$ cat config.mk
export PLATFORM = asap7
export DESIGN_NAME = fetch_stage_flat
export DESIGN_NICKNAME = d
export VERILOG_FILES = /design/src/rtl/fetch_pkg.sv /design/src/rtl/fetch_stage_if.sv /design/src/rtl/fetch_skid_buf.sv /design/src/rtl/fetch_stage.sv /design/src/flat_wrapper.sv
export SDC_FILE = /design/constraint.sdc
export NUM_CORES = 1
export LEC_CHECK = 0
export BUFFER_PORTS_ARGS = -buffer_cell BUFx2_ASAP7_75t_R
export CAP_MARGIN = 20
export CORE_AREA = 2 2 17.7 17.9
export CORNER = BC
export CTS_CLUSTER_SIZE = 20
export DETAILED_ROUTE_END_ITERATION = 6
export DIE_AREA = 0 0 19.7 19.9
export HOLD_SLACK_MARGIN = 8.0
export PLACE_DENSITY = 0.89
export SETUP_SLACK_MARGIN = 15.0
export SYNTH_ARGS = -nofsm -noshare
export SYNTH_HDL_FRONTEND = slang
export SYNTH_HIERARCHICAL = 1
export SYNTH_MINIMUM_KEEP_SIZE = 0
export SYNTH_SLANG_ARGS = --single-unit
$ cat constraint.sdc
# times in ps, capacitances in fF
create_clock -name clk -period 559 [get_ports clk]
set_input_delay 111.8 -clock clk [delete_from_list [all_inputs] [get_ports clk]]
set_output_delay 111.8 -clock clk [all_outputs]
set_load 5 [all_outputs]
$ cat src/rtl/fetch_pkg.sv
// Shared types and constants for the instruction fetch stage.
package fetch_pkg;

    localparam int INSTR_W = 32;

    localparam logic [INSTR_W-1:0] DEFAULT_NOP_INSTR = 32'h0000_0000;
    localparam logic [INSTR_W-1:0] DEFAULT_RESET_PC  = 32'h0000_0000;

    typedef enum logic [1:0] {
        S_IDLE = 2'd0,
        S_REQ  = 2'd1,
        S_HOLD = 2'd2
    } fetch_state_e;

    // Sequential PC; wraps modulo 2^32.
    function automatic logic [INSTR_W-1:0] pc_plus4(input logic [INSTR_W-1:0] pc_in);
        return pc_in + 32'd4;
    endfunction

endpackage

$ cat src/rtl/fetch_stage_if.sv
// Instruction memory request/response bus between the fetch stage and imem.
interface fetch_stage_if;
    import fetch_pkg::*;

    logic               req;
    logic [INSTR_W-1:0] addr;
    logic               ack;
    logic [INSTR_W-1:0] rdata;

    modport master (
        output req,
        output addr,
        input  ack,
        input  rdata
    );

    modport slave (
        input  req,
        input  addr,
        output ack,
        output rdata
    );

endinterface

$ cat src/rtl/fetch_skid_buf.sv
// One-entry skid register that parks a fetched instruction while IF/ID is stalled.
module fetch_skid_buf
    import fetch_pkg::*;
(
    input  logic               clk,
    input  logic               rst,
    input  logic               load,
    input  logic               clear,
    input  logic               unload,
    input  logic [INSTR_W-1:0] load_instr,
    input  logic [INSTR_W-1:0] load_pc,
    output logic               valid,
    output logic [INSTR_W-1:0] instr,
    output logic [INSTR_W-1:0] pc
);

    // Clear (flush) wins over load so a redirect never leaves stale data behind.
    always_ff @(posedge clk) begin
        if (rst || clear) begin
            valid <= 1'b0;
            instr <= '0;
            pc    <= '0;
        end else if (load) begin
            valid <= 1'b1;
            instr <= load_instr;
            pc    <= load_pc;
        end else if (unload) begin
            valid <= 1'b0;
        end
    end

endmodule

$ cat src/rtl/fetch_stage.sv
// Instruction fetch stage: imem request FSM, IF/ID pipeline register and next-PC select.
// state  | meaning
// S_IDLE | first cycle out of reset, no request
// S_REQ  | request outstanding at pc, waiting for ack
// S_HOLD | response parked in skid while IF/ID is stalled, no request
module fetch_stage
    import fetch_pkg::*;
#(
    parameter logic [INSTR_W-1:0] RESET_PC  = DEFAULT_RESET_PC,
    parameter logic [INSTR_W-1:0] NOP_INSTR = DEFAULT_NOP_INSTR
)
(
    input  logic               clk,
    input  logic               rst,
    input  logic [INSTR_W-1:0] pc,
    output logic [INSTR_W-1:0] pc_next,
    input  logic               redirect_valid,
    input  logic [INSTR_W-1:0] redirect_target,
    input  logic               stall,
    fetch_stage_if.master      imem,
    output logic               if_valid,
    output logic [INSTR_W-1:0] if_instr,
    output logic [INSTR_W-1:0] if_pc,
    output logic [INSTR_W-1:0] if_pc_plus4
);

    fetch_state_e state;
    fetch_state_e state_nxt;

    logic               accept;
    logic               skid_load;
    logic               skid_clear;
    logic               skid_unload;
    logic               ifid_load_mem;
    logic               ifid_load_skid;
    logic               skid_valid;
    logic [INSTR_W-1:0] skid_instr;
    logic [INSTR_W-1:0] skid_pc;

    assign imem.addr = pc;

    always_ff @(posedge clk) begin
        if (rst) begin
            state <= S_IDLE;
        end else begin
            state <= state_nxt;
        end
    end

    always_comb begin
        state_nxt      = state;
        imem.req       = 1'b0;
        accept         = 1'b0;
        skid_load      = 1'b0;
        skid_clear     = 1'b0;
        skid_unload    = 1'b0;
        ifid_load_mem  = 1'b0;
        ifid_load_skid = 1'b0;

        case (state)
            S_IDLE: begin
                state_nxt = S_REQ;
            end
            S_REQ: begin
                imem.req = 1'b1;
                accept   = imem.ack && !redirect_valid;
                if (accept) begin
                    if (stall) begin
                        skid_load = 1'b1;
                        state_nxt = S_HOLD;
                    end else begin
                        ifid_load_mem = 1'b1;
                    end
                end
            end
            S_HOLD: begin
                if (!stall) begin
                    skid_unload    = 1'b1;
                    ifid_load_skid = skid_valid;
                    state_nxt      = S_REQ;
                end
            end
            default: begin
                state_nxt = S_IDLE;
            end
        endcase

        // A flush beats stall and any response arriving in the same cycle.
        if (redirect_valid) begin
            state_nxt      = S_REQ;
            skid_clear     = 1'b1;
            skid_load      = 1'b0;
            skid_unload    = 1'b0;
            ifid_load_mem  = 1'b0;
            ifid_load_skid = 1'b0;
        end

        // Reset is synchronous, so outputs are gated here to look idle immediately.
        if (rst) begin
            state_nxt      = S_IDLE;
            imem.req       = 1'b0;
            accept         = 1'b0;
            skid_load      = 1'b0;
            skid_clear     = 1'b0;
            skid_unload    = 1'b0;
            ifid_load_mem  = 1'b0;
            ifid_load_skid = 1'b0;
        end
    end

    always_comb begin
        if (rst) begin
            pc_next = RESET_PC;
        end else if (redirect_valid) begin
            pc_next = redirect_target;
        end else if (accept) begin
            pc_next = pc_plus4(pc);
        end else begin
            pc_next = pc;
        end
    end

    fetch_skid_buf u_skid (
        .clk        (clk),
        .rst        (rst),
        .load       (skid_load),
        .clear      (skid_clear),
        .unload     (skid_unload),
        .load_instr (imem.rdata),
        .load_pc    (pc),
        .valid      (skid_valid),
        .instr      (skid_instr),
        .pc         (skid_pc)
    );

    always_ff @(posedge clk) begin
        if (rst) begin
            if_valid    <= 1'b0;
            if_instr    <= NOP_INSTR;
            if_pc       <= '0;
            if_pc_plus4 <= '0;
        end else if (redirect_valid) begin
            if_valid <= 1'b0;
            if_instr <= NOP_INSTR;
        end else if (ifid_load_mem) begin
            if_valid    <= 1'b1;
            if_instr    <= imem.rdata;
            if_pc       <= pc;
            if_pc_plus4 <= pc_plus4(pc);
        end else if (ifid_load_skid) begin
            if_valid    <= 1'b1;
            if_instr    <= skid_instr;
            if_pc       <= skid_pc;
            if_pc_plus4 <= pc_plus4(skid_pc);
        end
    end

endmodule

$ cat src/flat_wrapper.sv
// flat-port wrapper written by rule: the top's interface ports become plain ports
module fetch_stage_flat import fetch_pkg::*;
#(
    parameter logic [INSTR_W-1:0] RESET_PC  = DEFAULT_RESET_PC,
    parameter logic [INSTR_W-1:0] NOP_INSTR = DEFAULT_NOP_INSTR
)
  (clk, rst, pc, pc_next, redirect_valid, redirect_target, stall, if_valid, if_instr, if_pc, if_pc_plus4, imem_req, imem_addr, imem_ack, imem_rdata);
  fetch_stage_if imem_i ();
  input  logic clk;
  input  logic rst;
  input  logic [INSTR_W-1:0] pc;
  output logic [INSTR_W-1:0] pc_next;
  input  logic redirect_valid;
  input  logic [INSTR_W-1:0] redirect_target;
  input  logic stall;
  output logic if_valid;
  output logic [INSTR_W-1:0] if_instr;
  output logic [INSTR_W-1:0] if_pc;
  output logic [INSTR_W-1:0] if_pc_plus4;
  output wire logic [$bits(imem_i.req)-1:0] imem_req;
  output wire logic [$bits(imem_i.addr)-1:0] imem_addr;
  input wire logic [$bits(imem_i.ack)-1:0] imem_ack;
  input wire logic [$bits(imem_i.rdata)-1:0] imem_rdata;
  assign imem_req = imem_i.req;
  assign imem_addr = imem_i.addr;
  assign imem_i.ack = imem_ack;
  assign imem_i.rdata = imem_rdata;
  fetch_stage #(.RESET_PC(RESET_PC), .NOP_INSTR(NOP_INSTR)) u_core (.clk(clk), .rst(rst), .pc(pc), .pc_next(pc_next), .redirect_valid(redirect_valid), .redirect_target(redirect_target), .stall(stall), .imem(imem_i), .if_valid(if_valid), .if_instr(if_instr), .if_pc(if_pc), .if_pc_plus4(if_pc_plus4));
endmodule
* Word level (Yosys, flattened, before mapping)
Index checks and enable logic that the tools add are counted.
** Storage, ports and cells
- Flip-flop bits (word level) :: 164
- Input port bits :: 101
- Output and inout bits :: 162
- Word-level logic and storage cells :: 71
** Operators by class
- Equal/unequal tests :: 8
- Muxes and demuxes :: 41
- Reduce and logical (&&, ||, !) cells :: 10
- Add/sub/neg operators :: 2
- Bitwise gates (word level) :: 1
** Operator list (count)
- $mux W32 :: 9
- $add A32 B3 Y32 const B :: 2
- $mux W1 :: 28
- $mux W2 :: 3
- $ne A3 B3 Y1 const B :: 2
- $pmux W2 S3 :: 1
- $reduce_and A3 Y1 :: 2
- $ne A2 B2 Y1 const B :: 2
- $reduce_bool A2 Y1 :: 2
- $ne A3 B2 Y1 const B :: 1
- $eq A2 B1 Y1 const B :: 1
- $eq A2 B2 Y1 const B :: 1
- $logic_not A2 Y1 :: 1
- $ne A2 B1 Y1 const B :: 1
- $reduce_and A2 Y1 :: 1
- $reduce_or A2 Y1 :: 1
- $logic_and A1 B1 Y1 :: 1
- $logic_not A1 Y1 :: 1
- $logic_or A1 B1 Y1 :: 1
- $not A1 Y1 :: 1

* Logic depth before layout (Yosys ltp)
Gate-level depths: netlist of the first run.
- Depth in word-level cells :: 8
- Mapped depth :: 9
- Gate-level depth less buffers :: 6

* By module
Netlist of the first run, hierarchy kept.
** Modules (own cells, without submodules)
- fetch_stage :: sequential area each 28.285 um2, cells each 867, area each 103.168 um2, times used 1
- fetch_skid_buf :: sequential area each 18.954 um2, cells each 346, area each 42.311 um2, times used 1

* Worst setup path before layout of the first run
Ideal clock, no wire load.
- Path type :: input port to output port
- Start :: input pc[3]
- End :: output pc_next[25]
- Path slack :: 163.3 ps
- Data arrival time :: 283.9 ps
- Cell stages on the path :: 6
- Buffers on the path :: 1
- Required time :: 447.2 ps
- Cell sequence :: BUFx2 AND5x2 AND5x2 AND5x2 XOR2x1 AO222x2
** Between the ends
- Word-level cells in the longest chain between the ends :: 4
** RTL lines
- start: declaration :: RTL line flat_wrapper.sv:11 : input logic [INSTR_W-1:0] pc;
- $add A32 B3 Y32 :: RTL line fetch_pkg.sv:17 : return pc_in + 32'd4;
- $mux W32 :: RTL line fetch_stage.sv:116 : end else if (accept) begin
- $mux W32 :: RTL line fetch_stage.sv:114 : end else if (redirect_valid) begin
- $mux W32 :: RTL line fetch_stage.sv:112 : if (rst) begin
- end: declaration :: RTL line flat_wrapper.sv:12 : output logic [INSTR_W-1:0] pc_next;
No other way between the ends.

* Worst setup path in the final report of the first run
- Start :: register u_core.state[0]
- End :: output pc_next[13]
** Between the ends
- Word-level cells in the longest chain between the ends :: 6
** RTL lines
- start: declaration :: RTL line fetch_stage.sv:27 : fetch_state_e state;
- start signal: assignment :: RTL line fetch_stage.sv:46 : state <= state_nxt;
- $eq A2 B1 Y1 :: RTL line fetch_stage.sv:60 : case (state)
- $mux W1 :: RTL line fetch_stage.sv:60
- $mux W1 :: RTL line fetch_stage.sv:99 : if (rst) begin
- $mux W32 :: RTL line fetch_stage.sv:116
- $mux W32 :: RTL line fetch_stage.sv:114
- $mux W32 :: RTL line fetch_stage.sv:112
No other way between the ends.

==> results.sh, run 1 <==
export IMPL_run_status="finished clean"
export IMPL_cts_clk_slew_worst_paths_ps=13
export IMPL_maximum_level_of_the_cts_h_tree=4
export IMPL_drt_wirelength_per_cell_um=2.65
export IMPL_most_repeated_cell_in_the_gate_level_netlist_after_synthesis="INVx1"
export IMPL_fmax_mhz=2210
export IMPL_mappedNetlistArea_um2=145
export IMPL_chipWidth_um=19.7
export IMPL_fp_dieH_um=19.9
export IMPL_worst_r2r_startpoint="u_core/state[0]"
export IMPL_area_growth_pct=13.3
export IMPL_vias=11800
export IMPL_std_cell_rows=58
export IMPL_grt_setup_unrepaired="false"
export IMPL_drc=0
export IMPL_place_port_buffers=262
export IMPL_post_synth_top_area_cell="DFFHQNx1"
export IMPL_cts_root_buf="BUFx4"
export IMPL_worst_endpoint_arrival_ps=341
export IMPL_dp_hpwl_mm=2.87
export IMPL_postSynthNetCount=1314
export IMPL_cts_resized_gates=0
export IMPL_number_of_warning_messages_in_the_yosys_log=34
export IMPL_setup_violations=0
export IMPL_max_slew_worst_pin_slew_ps=133
export IMPL_clk_latency_ps=64
export IMPL_postSynthRegisterBits=162
export IMPL_period_needed_ps=453
export IMPL_synthesis_instances=1213
export IMPL_fillers=1234
export IMPL_synth_ff_type="DFFHQNx1"
export IMPL_post_route_ant_nets=0
export IMPL_cts_max_path_buffers=2
export IMPL_gp_congestion=0.584
export IMPL_gr_total_overflow=0
export IMPL_ys_seq_area_share_pct=32.5
export IMPL_timing_reg2reg_worst_path_depth=7
export IMPL_share_clk_of_total_power_pct=42.8
export IMPL_power_static_leakage_nw=112
export IMPL_synth_commonest_cells="INVx1, DFFHQNx1, AND2x2"
export IMPL_die_area_um2=392
export IMPL_seq_power_share_pct=43.3
export IMPL_finalCritPeriodShare_pct=81.0
export IMPL_max_vdd_ir_drop_mv=3.21
export IMPL_setup_worst_path_class="reg2out"
export IMPL_setup_tns_ps=0
export IMPL_pin_count=263
export IMPL_detailedRoute_firstIterationViolations=257
export IMPL_numCtsBuffers=17
export IMPL_design_final_nets=1477
export IMPL_post_route_cells_drive_above_1_share_pct=49.7
export IMPL_first_global_vias=10700
export IMPL_grt_max_degree=72
export IMPL_drt_pass1_iterations=5
export IMPL_initial_core_util_pct=59.5
export IMPL_startpoint_type="register"
export IMPL_layout_cells_non_filler=1505
export IMPL_end_kind="output port"
export IMPL_number_of_library_cell_types_mapped_by_synthesis=39
export IMPL_power_net_switching_mw=0.292
export IMPL_timing_max_slew_rel_slack_pct=58.5
export IMPL_asyncSetResetFlopFracSynth_pct=0
export IMPL_num_antenna_cells=0
export IMPL_timing_hold_worst_endpoint="u_core/if_valid"
export IMPL_floorplan_core_area_um2=244
export IMPL_groute_usage_overall_pct=11.8
export IMPL_crit_required_ps=447
export IMPL_finalHoldViolCount=0
export IMPL_power_frac_comb_pct=13.9
export IMPL_min_delay_path_depth=2
export IMPL_grt_pass1_wl_mm=5.89
export IMPL_place_detailed_instances=1473
export IMPL_cts_tree="done"
export IMPL_min_delay_path_class="reg2reg"
export IMPL_clock_skew_ps=4.99
export IMPL_setup_reg_to_reg_worst_slack_ps=196
export IMPL_rr_endpoint="u_core/u_skid/pc[1]"
export IMPL_cts_hold_buffers_added=0
export IMPL_intPower_mw=0.737
export IMPL_cts_sinks=162
export IMPL_netlist_area_leader_share_pct=32.5
export IMPL_timing_hold_worst_start="u_core/if_valid"
export IMPL_maxCapViolCount=0
export IMPL_pwr_density_cell_nw_per_um2=6240
export IMPL_swShare_pct=28.4
export IMPL_post_cts_setup_buffer_count=0
export IMPL_synth_area_per_cell_um2=0.120
export IMPL_wl_mm=3.99
export IMPL_cell_types_with_the_largest_area_share_after_synthesis="DFFHQNx1, OA21x2, AND2x2"
export IMPL_worst_path_max_fanout=48
export IMPL_max_slew_violation_total_from_the_final_report=0
export IMPL_route_detailed_vias_per_inst=7.82
==> routing by layer <==
layer / wire, um / track usage [%]
M2: 1330 / 24.7
M3: 1840 / 23.4
M4: 577 / 5.09
M5: 242 / 4.21
M6: 0 / 0.0309
M7: 0 / 0.0146
==> critical path, stage by stage, from the launching register on <==
cell and delay, ps:
DFFHQNx1 47, INVx1 23, AND3x2 61, BUFx6f 34, AND3x1 29, OAI21x1 7, OA211x2 28, BUFx2 21
==> layout make-up <==
| cell class | count | area, um^2 | share of cell area, % |
|---|---|---|---|
| Multi-Input combinational cell | 736 | 79.5 | 48.2 |
| Sequential cell | 162 | 47.2 | 28.6 |
| Timing Repair Buffer | 272 | 20.1 | 12.2 |
| Inverter | 187 | 8.18 | 4.96 |
| Clock buffer | 20 | 4.32 | 2.62 |
| Tap cell | 116 | 3.38 | 2.05 |
| Clock inverter | 12 | 2.17 | 1.32 |
==> logic make-up (layout without fill, tap and decap cells) <==
group / after synthesis / count (layout) / share of synthesized area, %
and+or+nand+nor: 356 / 356 / 23.0
AOI/OAI and AO/OA: 335 / 335 / 26.6
xor gates and xnor gates: 45 / 45 / 4.99
buffers and inverters: 315 / 491 / 13.0
DFF: 162 / 162 / 32.5
==> flip-flops by register name, summed over array words and instances, names as in the netlist <==
signal / count
u_core/if_instr: 32
u_core/if_pc: 32
u_core/state: 2
u_core/u_skid/pc: 32
u_core/if_valid: 1
u_core/u_skid/instr: 32
u_core/if_pc_plus4: 30
u_core/u_skid/valid: 1
==> per-stage QoR <==
| step | instance area [um^2] | setup slack (ps) | hold WS (ps) | power, mW | utilization [%] |
|---|---|---|---|---|---|
| after floorplan | 145 | 163 | 45.4 | 0.563 | - |
| after global routing | 165 | 103 | 48.5 | 1.05 | 67.5 |
| after CTS | 165 | 112 | 47.0 | 1.03 | 67.5 |
| after detailed placement | 158 | 102 | 46.3 | 0.603 | 64.8 |
| after global placement | 158 | 105 | 46.3 | 0.602 | 64.8 |
| final | 165 | 106 | 47.0 | 1.03 | 67.5 |
==> cell usage in the layout (no fill, tap or decap), types with 3 or more instances in the layout <==
cell / count
INVx1: 187
BUFx3: 8
AND3x1: 38
XOR2x1: 3
AOI22x1: 3
OR5x1: 3
INVx3: 3
AOI211x1: 4
AOI21x1: 22
DFFHQNx1: 162
OAI21x1: 3
NOR2x1: 69
XOR2x2: 18
AO222x2: 8
OA211x2: 16
NAND2x1: 16
AOI221x1: 4
OA31x2: 5
AO32x1: 75
AND2x2: 154
BUFx10: 16
OR2x2: 12
AO221x1: 11
BUFx2: 263
CKINVDCx6p67: 3
OA221x2: 5
AO21x1: 43
XNOR2x2: 24
AND4x1: 38
AND5x1: 10
AND5x2: 5
OA21x2: 133
==> power groups by stage <==
| stage | clock [mW] | combinational [mW] | sequential, mW |
|---|---|---|---|
| final | 0.440 | 0.143 | 0.446 |
| after global routing | 0.454 | 0.147 | 0.446 |
| after CTS | 0.440 | 0.142 | 0.446 |
| after detailed placement | 0 | 0.142 | 0.461 |
| after global placement | 0 | 0.141 | 0.461 |
| after floorplan | 0 | 0.103 | 0.461 |
==> how the worst max path moves through the flow <==
stage / start / to / slack (ps)
2_1_floorplan: pc[3] / pc_next[25] / 163
3_3_place_gp: rst / u_core/if_pc_plus4[15] / 105
3_5_place_dp: rst / u_core/if_pc_plus4[15] / 102
4_1_cts: pc[2] / pc_next[25] / 112
5_1_grt: u_core/state[0] / pc_next[13] / 103
6_report: u_core/state[0] / pc_next[13] / 106
No activity file was read; power rests on OpenSTA's default activity.
==> run 2, diff against run 1 <==
--- a/config.mk
+++ b/config.mk
@@ -7,13 +7,13 @@
 export LEC_CHECK = 0
 export BUFFER_PORTS_ARGS = -buffer_cell BUFx2_ASAP7_75t_R
 export CAP_MARGIN = 20
-export CORE_AREA = 2 2 17.7 17.9
+export CORE_AREA = 2 2 18.3 18.5
 export CORNER = BC
 export CTS_CLUSTER_SIZE = 20
 export DETAILED_ROUTE_END_ITERATION = 6
-export DIE_AREA = 0 0 19.7 19.9
+export DIE_AREA = 0 0 20.3 20.5
 export HOLD_SLACK_MARGIN = 8.0
-export PLACE_DENSITY = 0.89
+export PLACE_DENSITY = 0.84
 export SETUP_SLACK_MARGIN = 15.0
 export SYNTH_ARGS = -nofsm -noshare
 export SYNTH_HDL_FRONTEND = slang
==> constraint.sdc (replaced) <==
# times in ps, capacitances in fF
create_clock -name clk -period 440 [get_ports clk]
set_input_delay 88 -clock clk [delete_from_list [all_inputs] [get_ports clk]]
set_output_delay 88 -clock clk [all_outputs]
set_load 5 [all_outputs]
==> results.sh, run 2 (synthesis results as in run 1) <==
export IMPL_run_status="finished clean"
export IMPL_die_area_um2=416
export IMPL_grt_setup_unrepaired="false"
export IMPL_route_detailed_vias_per_inst=7.87
export IMPL_cts_root_buf="BUFx4"
export IMPL_fp_dieH_um=20.5
export IMPL_place_port_buffers=262
export IMPL_first_global_vias=10500
export IMPL_power_static_leakage_nw=114
export IMPL_cts_max_path_buffers=2
export IMPL_finalCritPeriodShare_pct=91.7
export IMPL_max_vdd_ir_drop_mv=3.80
export IMPL_p_total_mw=1.39
export IMPL_gp_congestion=0.585
export IMPL_cts_tree="done"
export IMPL_clock_skew_ps=8.27
export IMPL_num_antenna_cells=0
export IMPL_chipWidth_um=20.3
export IMPL_pin_count=263
export IMPL_cts_hold_buffers_added=0
export IMPL_cts_sinks=162
export IMPL_period_needed_ps=403
export IMPL_vias=11900
export IMPL_floorplan_core_area_um2=262
export IMPL_max_slew_worst_pin_slew_ps=127
export IMPL_maxCapViolCount=0
export IMPL_cts_clk_slew_worst_paths_ps=14
export IMPL_crit_required_ps=352
export IMPL_setup_violations=0
export IMPL_drt_pass1_iterations=4
export IMPL_groute_usage_overall_pct=11.1
export IMPL_detailedRoute_firstIterationViolations=329
export IMPL_critical_path_max_stage_delay_ps=53
export IMPL_layout_cells_non_filler=1514
export IMPL_multi_input_combinational_cell_area_um2=79.5
export IMPL_setup_tns_ps=0
export IMPL_worst_endpoint_arrival_ps=315
export IMPL_place_detailed_instances=1482
export IMPL_setup_worst_path_class="reg2out"
export IMPL_post_route_cells_drive_above_1_share_pct=49.9
export IMPL_timing_max_slew_rel_slack_pct=60.4
export IMPL_worst_path_max_fanout=25
export IMPL_max_slew_violation_total_from_the_final_report=0
export IMPL_drt_wirelength_per_cell_um=2.66
export IMPL_end_kind="output port"
export IMPL_finalHoldViolCount=0
export IMPL_fillers=1357
export IMPL_std_cell_rows=60
export IMPL_design_final_nets=1482
export IMPL_final_cell_mix="BUFx2, INVx1, DFFHQNx1, AND2x2, OA21x2"
export IMPL_gr_total_overflow=0
export IMPL_numCtsBuffers=17
export IMPL_fmax_mhz=2480
export IMPL_wl_mm=4.03
export IMPL_maximum_level_of_the_cts_h_tree=4
export IMPL_pwr_density_cell_nw_per_um2=8350
export IMPL_critical_path_cell_sequence="INVx1, AND3x2, BUFx3, AND3x1, OAI21x1, OA211x2, BUFx2"
export IMPL_cts_resized_gates=0
export IMPL_post_cts_setup_buffer_count=0
export IMPL_area_growth_pct=14.7
export IMPL_grt_max_degree=86
export IMPL_drc=0
export IMPL_grt_pass1_wl_mm=5.87
export IMPL_dp_hpwl_mm=2.87
export IMPL_post_route_ant_nets=0
export IMPL_critical_path_slowest_cell="AND3x2"
export IMPL_min_delay_path_class="in2reg"
export IMPL_initial_core_util_pct=55.4
export IMPL_mostFrequentLayoutCell="BUFx2"
export IMPL_final_seq_area_um2=47.2
export IMPL_clk_latency_ps=68
export IMPL_startpoint_type="register"
run 2: cell count changes in the layout (fill, tap and decap cells not counted):
cell,previous run,this run
BUFx3,8,9
CKINVDCx8,0,1
INVx3,3,0
INVx6,2,1
BUFx2,263,262
INVx5,2,0
CKINVDCx10,0,1
BUFx24,2,4
CKINVDCx6p67,3,2
BUFx6f,2,6
INVx8,1,5
run 2: metrics by stage:
| stage | worst slack, ps | util [%] | cell area [um^2] | hold WS [ps] |
|---|---|---|---|---|
| after floorplan | 91.9 | - | 145 | 45.4 |
| after global placement | 49.6 | 60.7 | 159 | 45.8 |
| after detailed placement | 47.5 | 60.7 | 159 | 46.7 |
| after CTS | 43.2 | 63.6 | 167 | 41.5 |
| after global routing | 31.2 | 63.6 | 167 | 39.0 |
| final | 36.6 | 63.6 | 167 | 42.3 |
run 2: power breakdown:
group          total (mW)  internal, mW  switching, mW
Combinational       0.182        0.0714          0.111
Sequential          0.566         0.563        0.00301
Clock               0.644         0.365          0.279
run 2: worst paths after layout:
check	slack (ps)	depth (start not counted)	end	from
max reg2reg	119	7	u_core/u_skid/pc[28]	u_core/state[0]
min	42	2	u_core/state[1]	stall
max	37	7	pc_next[13]	u_core/state[0]
min reg2reg	47	2	u_core/if_valid	u_core/if_valid
run 2: per-layer routing:
layer	track usage, %	up-vias	wire length, um
M1	-	4426	-
M2	24.6	6221	1420
M3	21.2	1074	1800
M4	5.06	187	588
M5	3.72	4	215
M6	0	0	0
M7	0	-	0
run 2: final cells by class:
cell class | instances | share of cell area [%]
clock buffer | 21 | 3.07
clock inverter | 11 | 1.52
inverter | 187 | 4.90
multi-input combinational | 736 | 47.7
sequential | 162 | 28.3
tap | 120 | 2.10
timing repair buffer | 277 | 12.4
run 2: worst max-delay path, delay by kind of cell (launching register included):
family                 cells  cell delay (ps)
AO/OA/AOI/OAI              2               35
flip-flops                 1               47
buffers and inverters      3               82
AND/OR/NAND/NOR            2               78
==> run 3, diff against run 2 <==
--- a/config.mk
+++ b/config.mk
@@ -5,15 +5,17 @@
 export SDC_FILE = /design/constraint.sdc
 export NUM_CORES = 1
 export LEC_CHECK = 0
+export ABC_AREA = 1
 export BUFFER_PORTS_ARGS = -buffer_cell BUFx2_ASAP7_75t_R
 export CAP_MARGIN = 20
-export CORE_AREA = 2 2 18.3 18.5
+export CORE_AREA = 2 2 18.9 19.1
 export CORNER = BC
 export CTS_CLUSTER_SIZE = 20
 export DETAILED_ROUTE_END_ITERATION = 6
-export DIE_AREA = 0 0 20.3 20.5
+export DIE_AREA = 0 0 20.9 21.1
 export HOLD_SLACK_MARGIN = 8.0
 export PLACE_DENSITY = 0.84
+export RECOVER_POWER = 50
 export SETUP_SLACK_MARGIN = 15.0
 export SYNTH_ARGS = -nofsm -noshare
 export SYNTH_HDL_FRONTEND = slang
==> results.sh, run 3 <==
export IMPL_ys_seq_area_share_pct=30.1
export IMPL_finalCritPeriodShare_pct=94.0
export IMPL_netlist_area_leader_share_pct=30.1
export IMPL_route_detailed_vias_per_inst=7.41
export IMPL_synth_comb_area_leader="simple AND/OR/NAND/NOR gates"
export IMPL_numCtsBuffers=17
export IMPL_cts_hold_buffers_added=0
export IMPL_post_synthesis_compound_gate_area_fraction_pct=26.1
export IMPL_mappedNetlistArea_um2=157
export IMPL_synth_ff_type="DFFHQNx1"
export IMPL_max_slew_worst_pin_slew_ps=288
export IMPL_startpoint_type="input pin"
export IMPL_pin_count=263
export IMPL_grt_setup_unrepaired="false"
export IMPL_synth_xor_area_share_pct=3.78
export IMPL_wl_mm=4.32
export IMPL_wl_m2_mm=1.51
export IMPL_cts_max_path_buffers=2
export IMPL_setup_ws_ps=26.4
export IMPL_maxCapViolCount=0
export IMPL_postSynthNetCount=1464
export IMPL_crit_required_ps=352
export IMPL_drt_wirelength_per_cell_um=2.57
export IMPL_finalHoldViolCount=0
export IMPL_cp_buffers_inverters=4
export IMPL_fillers=1530
export IMPL_finalCoreUtilization_pct=62.7
export IMPL_min_delay_path_class="in2reg"
export IMPL_cp_top_family="buffers and inverters"
export IMPL_max_vdd_ir_drop_mv=2.97
export IMPL_dr_wl_m4_um=606
export IMPL_postSynthRegisterBits=162
export IMPL_place_port_buffers=262
export IMPL_drc=0
export IMPL_dpl_instance_area_um2=170
export IMPL_cts_resized_gates=0
export IMPL_dp_hpwl_mm=3.19
export IMPL_groute_usage_overall_pct=11.4
export IMPL_die_area_um2=441
export IMPL_cell_types_with_the_largest_area_share_after_synthesis="DFFHQNx1, NAND2x1, AOI21x1"
export IMPL_cts_sinks=162
export IMPL_run_status="finished clean"
export IMPL_worst_endpoint_arrival_ps=326
export IMPL_end_kind="output port"
export IMPL_gr_total_overflow=0
export IMPL_first_global_vias=11200
export IMPL_asyncSetResetFlopFracSynth_pct=0
export IMPL_drt_pass1_iterations=4
export IMPL_critical_path_top_cell_by_count="BUFx2"
export IMPL_mostFrequentLayoutCell="BUFx2"
export IMPL_fp_dieH_um=21.1
export IMPL_number_of_warning_messages_in_the_yosys_log=34
export IMPL_cts_clk_slew_worst_paths_ps=16
export IMPL_post_cts_setup_buffer_count=0
export IMPL_pwr_density_cell_nw_per_um2=7550
export IMPL_initial_core_util_pct=55.7
export IMPL_setup_violations=0
export IMPL_post_synth_top_area_cell="DFFHQNx1"
export IMPL_grt_pass1_wl_mm=6.40
export IMPL_floorplan_core_area_um2=282
export IMPL_clk_latency_ps=65
export IMPL_timing_max_slew_rel_slack_pct=10.1
export IMPL_most_repeated_cell_in_the_gate_level_netlist_after_synthesis="NAND2x1"
export IMPL_synthesis_instances=1363
export IMPL_max_slew_violation_total_from_the_final_report=0
export IMPL_cts_root_buf="BUFx4"
export IMPL_synth_commonest_cells="NAND2x1, INVx1, DFFHQNx1"
export IMPL_design_final_nets=1644
export IMPL_fin_area_um2=177
export IMPL_area_growth_pct=12.5
export IMPL_wl_m3_mm=2.04
export IMPL_number_of_library_cell_types_mapped_by_synthesis=37
export IMPL_worst_path_max_fanout=63
export IMPL_clock_skew_ps=5.98
export IMPL_gp_congestion=0.591
export IMPL_critical_path_slowest_cell="BUFx2"
export IMPL_setup_worst_path_class="in2out"
export IMPL_std_cell_rows=62
export IMPL_synth_adder_area_share_pct=0
export IMPL_setup_tns_ps=0
export IMPL_detailedRoute_firstIterationViolations=255
export IMPL_vias=12500
export IMPL_cts_tree="done"
export IMPL_synthSimpleGateAreaFrac_pct=26.8
export IMPL_power_static_leakage_nw=118
export IMPL_critical_path_cell_sequence="BUFx2, NOR2x2, BUFx2, INVx1, NOR2x1, AOI22x1, OAI21x1, BUFx2"
export IMPL_post_route_ant_nets=0
export IMPL_synth_area_per_cell_um2=0.115
export IMPL_dp_slack_ps=60.0
export IMPL_fmax_mhz=2420
export IMPL_num_antenna_cells=0
export IMPL_grt_max_degree=76
export IMPL_maximum_level_of_the_cts_h_tree=4
export IMPL_chipWidth_um=20.9
export IMPL_critical_path_max_stage_delay_ps=66
export IMPL_post_route_cells_drive_above_1_share_pct=34.4
export IMPL_final_cell_mix="BUFx2, NAND2x1, INVx1, DFFHQNx1, AOI21x1"
export IMPL_period_needed_ps=414
## run 3: layer usage
| metal | vias to the layer above | part of all wire [%] | global-route usage [%] |
|---|---|---|---|
| M1 | 4713 | - | - |
| M2 | 6573 | 35 | 24.9 |
| M3 | 989 | 47 | 22.8 |
| M4 | 179 | 14 | 5.01 |
| M5 | 2 | 3.9 | 3.01 |
| M6 | 0 | 0 | 0 |
| M7 | - | 0 | 0 |
## run 3: worst paths after layout
kind	startpoint	endpoint	slack, ps	cells after the start
worst max-delay path	redirect_valid	pc_next[13]	26	8
worst min-delay path	imem_rdata[31]	u_core/u_skid/instr[31]	37	3
worst max register to register	u_core/state[1]	u_core/if_pc_plus4[4]	95	7
worst min register to register	u_core/if_pc_plus4[10]	u_core/if_pc_plus4[10]	44	1
## run 3: where the power goes
group          switching, mW  total (mW)  internal, mW
clock                  0.280       0.573         0.293
combinational          0.125       0.196        0.0704
sequential           0.00238       0.566         0.563
total                  0.408        1.33         0.927
## run 3: tightest hold or removal path: cells and delay by family
family	cells	cell delay, ps
compound gates	1	7
buf+inv	1	11
simple gates	1	7
## run 3: through the flow
stage | power [mW] | hold WS (ps) | cells
4_1_cts | 1.34 | 35.0 | 1680
2_1_floorplan | 0.726 | 40.6 | 1363
5_1_grt | 1.36 | 33.2 | 1680
6_report | 1.33 | 36.9 | 1680
3_3_place_gp | 0.778 | 43.1 | 1648
3_5_place_dp | 0.779 | 43.2 | 1648
## run 3: layout make-up
class | instances | area, um^2 | share of cell area (%)
clock buffers | 19 | 4.04 | 2.28
repair buffers | 279 | 20.8 | 11.7
clock inverters | 13 | 2.71 | 1.53
multi-input cells | 867 | 88.9 | 50.3
flip-flops and latches | 162 | 47.2 | 26.7
well taps | 124 | 3.62 | 2.04
inverters | 216 | 9.54 | 5.39
## run 3: kinds of logic after synthesis
kind of cell / Yosys count
flops: 162
xor+xnor: 37
buf+inv: 334
simple gates: 461
compound gates: 369
